===== src/rtl/logic_func_unit_pkg.sv =====
// Shared constants for the logic function unit: truth-table op codes,
// sweep bounds, FSM state encoding and the per-bit evaluation rule.
package logic_func_unit_pkg;

  localparam logic [3:0] OP_AND     = 4'h8;
  localparam logic [3:0] OP_OR      = 4'hE;
  localparam logic [3:0] OP_XOR     = 4'h6;
  localparam logic [3:0] OP_NOR     = 4'h1;
  localparam logic [3:0] OP_NAND    = 4'h7;
  localparam logic [3:0] OP_INHIBIT = 4'h4;

  localparam logic [1:0] SWEEP_LAST = 2'd3;

  typedef enum logic {
    IDLE  = 1'b0,
    SWEEP = 1'b1
  } state_t;

  // op is a truth table indexed by the {a,b} input combination
  function automatic logic eval_bit(input logic [3:0] op, input logic a, input logic b);
    return op[{a, b}];
  endfunction

endpackage


===== src/rtl/logic_func_unit_bit.sv =====
// One bit slice of the logic function unit: selects the truth-table entry
// addressed by the operand bit pair.
module logic_func_bit
  import logic_func_unit_pkg::*;
(
  input  logic [3:0] op,
  input  logic       a,
  input  logic       b,
  output logic       s
);

  assign s = eval_bit(op, a, b);

endmodule


===== src/rtl/logic_func_unit.sv =====
// Two-input bitwise function unit with a one-entry registered output stage
// and a truth-table sweep mode that emits op[0..3] as replicated results.
//
//   state | meaning
//   IDLE  | normal operand requests accepted, output holds last result
//   SWEEP | emitting op_q[idx] for idx 0..3, one per transfer-out
module logic_func_unit
  import logic_func_unit_pkg::*;
#(
  parameter int WIDTH = 8
) (
  input  logic             clk,
  input  logic             rst_n,
  input  logic [3:0]       op,
  input  logic [WIDTH-1:0] a,
  input  logic [WIDTH-1:0] b,
  input  logic             in_valid,
  output logic             in_ready,
  input  logic             sweep_start,
  output logic             sweep_busy,
  output logic [WIDTH-1:0] s,
  output logic [1:0]       out_idx,
  output logic             out_valid,
  input  logic             out_ready
);

  state_t           state;
  logic [1:0]       idx;
  logic [1:0]       idx_next;
  logic [3:0]       op_q;
  logic [WIDTH-1:0] f;
  logic             slot_free;
  logic             transfer;
  logic             accept;
  logic             start;

  for (genvar i = 0; i < WIDTH; i++) begin : g_bit
    logic_func_bit u_bit (
      .op (op),
      .a  (a[i]),
      .b  (b[i]),
      .s  (f[i])
    );
  end

  assign slot_free  = !out_valid || out_ready;
  assign transfer   = out_valid && out_ready;
  assign in_ready   = (state == IDLE) && !sweep_start && slot_free;
  assign accept     = in_valid && in_ready;
  assign start      = (state == IDLE) && sweep_start && slot_free;
  assign idx_next   = idx + 2'd1;
  assign sweep_busy = (state == SWEEP);

  always_ff @(posedge clk or negedge rst_n) begin
    if (!rst_n) begin
      state     <= IDLE;
      idx       <= '0;
      op_q      <= '0;
      s         <= '0;
      out_idx   <= '0;
      out_valid <= 1'b0;
    end else begin
      case (state)
        IDLE: begin
          if (start) begin
            // first sweep result comes straight from op; op_q takes over after
            state     <= SWEEP;
            op_q      <= op;
            idx       <= '0;
            s         <= {WIDTH{op[0]}};
            out_idx   <= '0;
            out_valid <= 1'b1;
          end else if (accept) begin
            s         <= f;
            out_idx   <= '0;
            out_valid <= 1'b1;
          end else if (transfer) begin
            out_valid <= 1'b0;
          end
        end
        SWEEP: begin
          if (transfer) begin
            if (idx == SWEEP_LAST) begin
              state     <= IDLE;
              idx       <= '0;
              out_idx   <= '0;
              out_valid <= 1'b0;
            end else begin
              idx     <= idx_next;
              s       <= {WIDTH{op_q[idx_next]}};
              out_idx <= idx_next;
            end
          end
        end
        default: state <= IDLE;
      endcase
    end
  end

endmodule


===== config.mk =====
export PLATFORM = ihp-sg13g2
export DESIGN_NAME = logic_func_unit
export DESIGN_NICKNAME = d
export VERILOG_FILES = /design/src/rtl/logic_func_unit_pkg.sv /design/src/rtl/logic_func_unit_bit.sv /design/src/rtl/logic_func_unit.sv
export SDC_FILE = /design/constraint.sdc
export NUM_CORES = 1
export LEC_CHECK = 0
export ABC_AREA = 1
export BUFFER_PORTS_ARGS = -buffer_cell sg13g2_buf_2
export CAP_MARGIN = 5
export CORE_AREA = 18 18 85 88
export DETAILED_ROUTE_END_ITERATION = 10
export DIE_AREA = 0 0 103 106
export PLACE_DENSITY = 0.76
export RECOVER_POWER = 100
export SLEW_MARGIN = 15
export SYNTH_ARGS = -nofsm -noshare
export SYNTH_HDL_FRONTEND = slang
export SYNTH_SLANG_ARGS = --single-unit

===== constraint.sdc =====
create_clock -name clk -period 0.8 [get_ports clk]
set_input_delay 0.08 -clock clk [delete_from_list [all_inputs] [get_ports clk]]
set_output_delay 0.08 -clock clk [all_outputs]
set_load 0.005 [all_outputs]

Word level (Yosys, flattened, before mapping):

Cells that the tools add are included.

* order comparisons: 9
* multiplexer cells: 40
* eq/ne operators: 7
* bitwise logic cells: 1
* add/sub/neg operators: 1
* reductions and logical operators: 14

Operators by type and width (count)
* $mux W8: 4
* $lt A2 B3 Y1 const B: 9
* $bmux W1 S2: 9
* $mux W1: 17
* $pmux W8 S2: 1
* $mux W2: 5
* $pmux W2 S2: 2
* $logic_and A1 B1 Y1: 6
* $reduce_and A2 Y1: 3
* $reduce_and A3 Y1: 2
* $ne A2 B1 Y1 const B: 2
* $ne A2 B2 Y1 const B: 2
* $ne A4 B4 Y1 const B: 1
* $pmux W1 S2: 2
* $ne A3 B3 Y1 const B: 1
* $add A2 B1 Y2 const B: 1
* $eq A2 B2 Y1 const B: 1
* $logic_not A1 Y1: 2
* $logic_or A1 B1 Y1: 1
* $not A1 Y1: 1

* logic and storage cells: 78
* output and inout bits: 13
* register bits after elaboration: 18

Logic depth before layout (Yosys ltp):

Gate-level depths: netlist (run 1).

* word-level depth: 7
* depth in mapped cells: 9
* depth with buffers taken out: 9

Hierarchy:

A second synthesis (run 1) with hierarchy kept.

* cells, all modules: 188
* area, all modules: 2338.7 um^2

Modules (own cells, without submodules)
* logic_func_unit: area an instance 1656.5 um^2, instances 1, cells an instance 108
* logic_func_bit: area an instance 85.3 um^2, instances 8, cells an instance 10

Least setup slack after synthesis (run 1):

No wires, ideal clock.

* kind: reg2reg
* start point: register out_valid
* end point: register s[0]
* arrival time: 0.735 ns
* stages on the path, launching flop included: 9
* required time: 0.683 ns
* slack: -0.051 ns
* path buffers: 0
* cells stage by stage: dfrbpq_1 -> nand2_2 -> a21oi_2 -> inv_2 -> nand2_2 -> nand2_2 -> nand2b_2 -> nand2_1 -> nand2_1

* cells in the longest elaborated chain, start to end: 6
* elaborated cells on any way between the ends: 11
* classes of those cells: eq/ne (2); mux (2); reduce/logical (7)

RTL lines
* start: declaration: RTL line logic_func_unit.sv:23 `output logic out_valid,`
* start signal: assignment: RTL line logic_func_unit.sv:61 `out_valid <= 1'b0;`
* start signal: assignment: RTL line logic_func_unit.sv:72 `out_valid <= 1'b1;`
* start signal: assignment: RTL line logic_func_unit.sv:76 `out_valid <= 1'b1;`
* $logic_not A1 Y1: RTL line logic_func_unit.sv:46 `assign slot_free = !out_valid || out_ready;`
* $logic_or A1 B1 Y1: RTL line logic_func_unit.sv:46
* $logic_and A1 B1 Y1: RTL line logic_func_unit.sv:48 `assign in_ready = (state == IDLE) && !sweep_start && slot_free;`
* $logic_and A1 B1 Y1: RTL line logic_func_unit.sv:49 `assign accept = in_valid && in_ready;`
* $ne A3 B3 Y1 (no line)
* $reduce_and A3 Y1 (no line)
* end signal: assignment: RTL line logic_func_unit.sv:70 `s <= {WIDTH{op[0]}};`
* end signal: assignment: RTL line logic_func_unit.sv:90 `s <= {WIDTH{op_q[idx_next]}};`
* end: declaration: RTL line logic_func_unit.sv:21 `output logic [WIDTH-1:0] s,`

Parallel ways exist; a longest one is shown, timed or not.
A chain may end at the register's enable or synchronous reset.

Worst setup path after layout (run 1):

* start point: register state, in the netlist sweep_busy
* end point: register s[6]

* cells in the longest elaborated chain, start to end: 6
* elaborated cells on any way between the ends: 12
* classes of those cells: eq/ne (3); mux (2); bitwise (1); reduce/logical (6)

RTL lines
* start: declaration: RTL line logic_func_unit.sv:27 `state_t state;`
* start signal: assignment: RTL line logic_func_unit.sv:56 `state <= IDLE;`
* start signal: assignment: RTL line logic_func_unit.sv:67 `state <= SWEEP;`
* start signal: assignment: RTL line logic_func_unit.sv:84 `state <= IDLE;`
* $not A1 Y1 (no line)
* $logic_and A1 B1 Y1 (2 in a row): RTL line logic_func_unit.sv:48
* $logic_and A1 B1 Y1: RTL line logic_func_unit.sv:49
* $ne A3 B3 Y1 (no line)
* $reduce_and A3 Y1 (no line)

Parallel ways exist; a longest one is shown, timed or not.

==> metrics.yaml, run 1 <==
cts-root-buf: "buf_2"
grt_max_degree: 9
drv_fanout: 0
tns_ns: -0.886
status: "finished with violations"
cts.htree.levels: 2
synth_compound_area_frac: 0.122
maxSlewViolCount: 0
synth_cell_type_count: 19
fmax_ghz: 1.11
critPathLaunchType: "flop"
multiInputGateArea_um2: 1060
slew_headroom: 0.914
metal4_length_um: 160
rsz0062_at_grt: "yes"
ir_worst_vdd_mv: 4.42
design_area_um2: 2750
port_buffers: 37
violations: "negative setup slack"
p_leak_uw: 0.128
avgSynthCellArea_um2: 13.4
cts.sinks: 18
grt_pass1_vias: 1265
clockBufferDepth: 2
die_x_um: 103
crit_arrival_ns: 0.99
ctsHoldBuffers: 0
place_inst: 209
core_um2: 4540
combPwrFrac: 0.086
min_path_type: "in -> reg"
tightest_slew_ns: 0.216
wirelength_mm: 4.47
crit_top_cell: "nand2_1"
powerDensity_nw_per_um2: 603
taps: 0
crit_chain: "buf_2 -> a21oi_2 -> buf_8 -> buf_1 -> nand3_1 -> nand2_1 -> nand2_1 -> nand2_1"
setup_ws_ns: -0.105
rr_endpoint: "s[6]$_DFFE_PN0P_"
skew_ns: 0.0101
slowest_stage: "dfrbpq_2"
gp_congestion: 0.558
clk_latency_ns: 0.19
wl_metal3_mm: 2.03
synthSimpleGateAreaFrac: 0.365
register_area_um2: 889
finalSetupViolations: 16
cp_top_family: "buffers and inverters"
syn-cell-area_um2: 2020
fin_cells: 224
final-hold-violation-count: 0
setup.worst_path.end_class: "flop"
vias: 1202
p_clk_frac: 0.212
grt_remaining_overflow: 0
grt_pass1_wl_mm: 7.32
synth_fp_nets: 176
p_switching_uw: 280
antenna_found_initial: 0
synth-xor-area-share: 0
num_rows: 18
gr-usage-all-layers: 0.0616
cap_violations: 0
die_area_um2: 10900
worst-path-buf-inv: 3
fin_crit_ns: 0.905
synthMuxAreaShare: 0.0269
cp.required_ns: 0.88
layout-drive-gt1-share: 0.281
hold_path_depth: 2
wl_metal2_mm: 2.28
die_y_um: 106
place_area_um2: 2580
wl_per_cell_um: 20.0
drtIter0Drc: 34
seqPwrFrac: 0.702
cp_slowest_stage_delay_ns: 0.22
ys_seq_area_frac: 0.436
antenna_cells: 0
postSynthCellCount: 151
p_int_uw: 1380
synth_seq_cells: 18
rr_startpoint: "sweep_busy$_DFF_PN0_"
hp-start: "op[3]"
regToRegSetupSlack_ns: -0.10
cts-buffers-inserted: 5
cts_tree: "done"
area.growth.synth_to_final_pct: 36.1
ant_nets: 0
power_uw: 1660
dr.pass1.iters: 4
worstHoldEndpoint: "op_q[3]$_DFFE_PN0P_"
yosys_warnings: 1
initial_core_util: 0.446
period_share: 1.13
synth_comb_area_leader: "simple AND/OR/NAND/NOR gates"
boundaryPins: 38
sw_frac_of_total: 0.168
clkTransAtPathRegs_ns: 0.06
via_per_inst: 5.37
remaining_drc_errors: 0
reg2reg_depth: 8
dp_hpwl_mm: 3.59
crit_type: "reg -> reg"
nets: 248
dr.max_layer_used: "Metal4"
crit_fanout: 8
fill_cells: 256
## layer usage
metal	vias up	track usage
Metal5	-	0
Metal4	0	0
Metal3	34	0.0959
Metal2	515	0.161
Metal1	653	-
## power groups by stage
stage	registers, uW	clock network [uW]	logic [uW]
after floorplan	1190	0	49.3
after global placement	1180	0	134
after detailed placement	1180	0	141
after CTS	1170	359	142
after global routing	1160	398	157
final	1170	352	142
## worst max path at each step
stage	startpoint	end	slack, ns	cells past startpoint
3_3_place_gp	sweep_busy$_DFF_PN0_	s[5]$_DFFE_PN0P_	-0.06	5
5_1_grt	sweep_busy$_DFF_PN0_	s[6]$_DFFE_PN0P_	-0.17	8
2_1_floorplan	out_valid$_DFFE_PN0P_	s[0]$_DFFE_PN0P_	-0.03	8
6_report	sweep_busy$_DFF_PN0_	s[6]$_DFFE_PN0P_	-0.10	8
3_5_place_dp	sweep_busy$_DFF_PN0_	s[5]$_DFFE_PN0P_	-0.09	5
4_1_cts	sweep_busy$_DFF_PN0_	s[5]$_DFFE_PN0P_	-0.09	5
## state kept, by name, summed over array words and instances, names as in the netlist
signal,count
idx,2
op_q,4
out_idx,2
out_valid,1
s,8
sweep_busy,1
## cell usage after synthesis
cell      number  share of area
buf_1          3          0.011
dfrbpq_1      18           0.44
nor2b_1        1         0.0045
nand2b_1       8          0.036
nor2b_2        1         0.0063
o21ai_1       14          0.063
nand3_1       21          0.094
inv_1         10          0.027
nand2_2        5          0.027
inv_2          2         0.0072
nand2_1       46           0.17
nor2_1         2         0.0072
mux2_1         3          0.027
a21oi_1       10          0.045
nor2_2         1         0.0054
a21oi_2        2          0.014
inv_4          1         0.0054
nand3b_1       2          0.013
nand2b_2       1         0.0072
## layout make-up
cell class | count | share of cell area
clock inverters | 2 | 0.00396
multi-input cells | 117 | 0.386
clock buffers | 6 | 0.0191
repair buffers | 68 | 0.239
flip-flops and latches | 18 | 0.323
inverters | 13 | 0.0297
## cells by family after synthesis
kind of cell	Yosys count
compound gates	26
buf+inv	16
flops	18
mux	3
simple gates	88
## cells in the final DEF (no fill, tap or decap), drive strengths merged
cell type and n:
a21oi 12, buf 74, dfrbpq 18, inv 15
mux2 3, nand2 51, nand2b 9, nand3 21
nand3b 2, nor2 3, nor2b 2, o21ai 14
## metrics by stage
| step | utilization | worst slack [ns] | hold WS [ns] |
|---|---|---|---|
| CTS | 0.591 | -0.0919 | 0.0905 |
| global route | 0.606 | -0.175 | 0.0734 |
| finish | 0.606 | -0.105 | 0.0930 |
| floorplan | - | -0.0317 | 0.177 |
| detailed placement | 0.569 | -0.0859 | 0.283 |
| global placement | 0.569 | -0.0648 | 0.284 |
## repair_timing
action                                  in CTS  in global routing
resized for setup                            5                  8
pin swaps                                    5                  8
endpoints found under the setup margin      18                 17
setup buffers                                2                  5
endpoints found under the hold margin        0                  0
Power figures use the tool's default switching activity.
==> inputs of run 2 (changes only) <==
--- a/config.mk
+++ b/config.mk
@@ -10,5 +10,5 @@
 export CAP_MARGIN = 5
-export CORE_AREA = 18 18 85 88
+export CORE_AREA = 25 25 92 95
 export DETAILED_ROUTE_END_ITERATION = 10
-export DIE_AREA = 0 0 103 106
+export DIE_AREA = 0 0 117 120
 export PLACE_DENSITY = 0.76
--- a/constraint.sdc
+++ b/constraint.sdc
@@ -3,2 +3,2 @@
 set_output_delay 0.08 -clock clk [all_outputs]
-set_load 0.005 [all_outputs]
+set_load 0.02 [all_outputs]
==> run 2 against run 1 <==
Net effect:
- the run still ends with negative setup slack unresolved
- utilization is 0.76 points higher
- global-route usage is 1.2 points lower
- non-clock buffer count is 4 lower
- critical path type unchanged
- critical endpoint unchanged
==> metrics.yaml, run 2 (synthesis results as in run 1) <==
wl_metal3_mm: 2.26
crit_arrival_ns: 0.99
layout_commonest_cell: "buf_1"
layout-drive-gt1-share: 0.347
fmax_ghz: 1.10
clk_latency_ns: 0.20
place_inst: 205
powerDensity_nw_per_um2: 593
cts.sinks: 18
setup.worst_path.end_class: "flop"
wirelength_mm: 4.97
cap_violations: 0
period_share: 1.13
fill_cells: 254
gr-usage-all-layers: 0.0493
port_buffers: 37
crit_type: "reg -> reg"
die_x_um: 117
ir_worst_vdd_mv: 8.24
crit_fanout: 8
fin_crit_ns: 0.908
gp_congestion: 0.558
grt_max_degree: 9
nets: 244
slew_headroom: 0.901
grt_remaining_overflow: 0
setup_ws_ns: -0.108
fin_cells: 219
whs_ns: 0.0520
largest_reg_flops: 8
combPwrFrac: 0.084
die_area_um2: 14000
cts.htree.levels: 2
register_area_um2: 889
status: "finished with violations"
taps: 0
p_switching_uw: 277
boundaryPins: 38
min_path_type: "in -> reg"
regMostFlops: "s"
p_clk_frac: 0.205
final-hold-violation-count: 0
finalSetupViolations: 13
p_leak_uw: 0.124
core_um2: 4510
num_rows: 18
grt_pass1_vias: 1227
maxSlewViolCount: 0
drtIter0Drc: 99
seqPwrFrac: 0.711
p_int_uw: 1360
place_ws_ns: -0.126
vias: 1210
critPathLaunchType: "flop"
cts-buffers-inserted: 5
rsz0062_at_grt: "yes"
sw_frac_of_total: 0.169
final_util: 0.614
dr.pass1.iters: 4
tightest_slew_ns: 0.247
clockBufferDepth: 2
grt_pass1_wl_mm: 7.62
area.growth.synth_to_final_pct: 36.8
reg.largest.list: "s (8), op_q (4)"
antenna_cells: 0
wl_metal2_mm: 2.54
via_per_inst: 5.53
dp_hpwl_mm: 3.94
metal4_length_um: 172
cts_tree: "done"
initial_core_util: 0.449
remaining_drc_errors: 0
violations: "negative setup slack"
mostFrequentLayoutCells: "31 x buf_1, 30 x buf_2, 29 x nand2_1"
wl_per_cell_um: 22.7
multiInputGateArea_um2: 1110
ant_nets: 0
skew_ns: 0.00966
cp.required_ns: 0.88
cts-root-buf: "buf_2"
antenna_found_initial: 0
drv_fanout: 0
die_y_um: 120
clkTransAtPathRegs_ns: 0.06
-- run 2: changes by cell type in the layout (fill, tap and decap cells not counted), moves of 2 or more --
cell / delta
buf_2: -2
nand2_2: +11
buf_1: -4
buf_4: +2
nand2_1: -11
-- run 2: power by group through the flow --
stage / sequential, uW / clock (uW) / combinational, uW
after detailed placement: 1180 / 0 / 138
final: 1170 / 336 / 138
after global routing: 1160 / 373 / 153
after global placement: 1180 / 0 / 130
after floorplan: 1190 / 0 / 49.3
after CTS: 1170 / 339 / 139
-- run 2: critical path, stage by stage, from the launching register on --
cell,delay [ns]
dfrbpq_2,0.24
buf_1,0.09
a21oi_2,0.05
inv_2,0.04
nand2_2,0.09
a21oi_2,0.10
buf_8,0.10
nand2_2,0.06
nand2_2,0.03
-- run 2: layout make-up --
cell class / count / share of cell area
sequential: 18 / 0.321
inverter: 13 / 0.0308
clock buffer: 5 / 0.0164
multi-input combinational: 117 / 0.403
clock inverter: 2 / 0.00393
timing repair buffer: 64 / 0.225
-- run 2: per-stage QoR --
| stage | power (uW) | area, um^2 | TNS, ns |
|---|---|---|---|
| 2_1_floorplan | 1230 | 2030 | -0.566 |
| 3_3_place_gp | 1310 | 2550 | -0.767 |
| 3_5_place_dp | 1320 | 2550 | -1.26 |
| 4_1_cts | 1640 | 2720 | -0.828 |
| 5_1_grt | 1690 | 2770 | -1.61 |
| 6_report | 1640 | 2770 | -1.09 |
-- run 2: timing repair --
item / in CTS / in global routing
resized for setup: 12 / 14
setup endpoints to repair: 17 / 16
hold buffers: 0 / 0
setup buffers: 6 / 1
pin swaps: 9 / 4
-- run 2: path summary, 6_finish.rpt --
check / cells after the start / endpoint / slack, ns / startpoint
min in group asynchronous: 1 / s[0]$_DFFE_PN0P_ / 0.23 / rst_n
hold / removal: 3 / op_q[0]$_DFFE_PN0P_ / 0.05 / op[0]
max in group asynchronous: 2 / sweep_busy$_DFF_PN0_ / 0.26 / rst_n
setup / recovery: 8 / s[6]$_DFFE_PN0P_ / -0.11 / sweep_busy$_DFF_PN0_
hold reg to reg: 2 / s[1]$_DFFE_PN0P_ / 0.29 / s[1]$_DFFE_PN0P_
setup reg to reg: 8 / s[6]$_DFFE_PN0P_ / -0.11 / sweep_busy$_DFF_PN0_
-- run 2: per-layer routing --
| metal | global-route usage | vias to the layer above | part of all wire |
|---|---|---|---|
| Metal1 | - | 647 | - |
| Metal2 | 0.120 | 532 | 0.51 |
| Metal3 | 0.0820 | 31 | 0.45 |
| Metal4 | 0 | 0 | 0.035 |
| Metal5 | 0 | - | 0 |
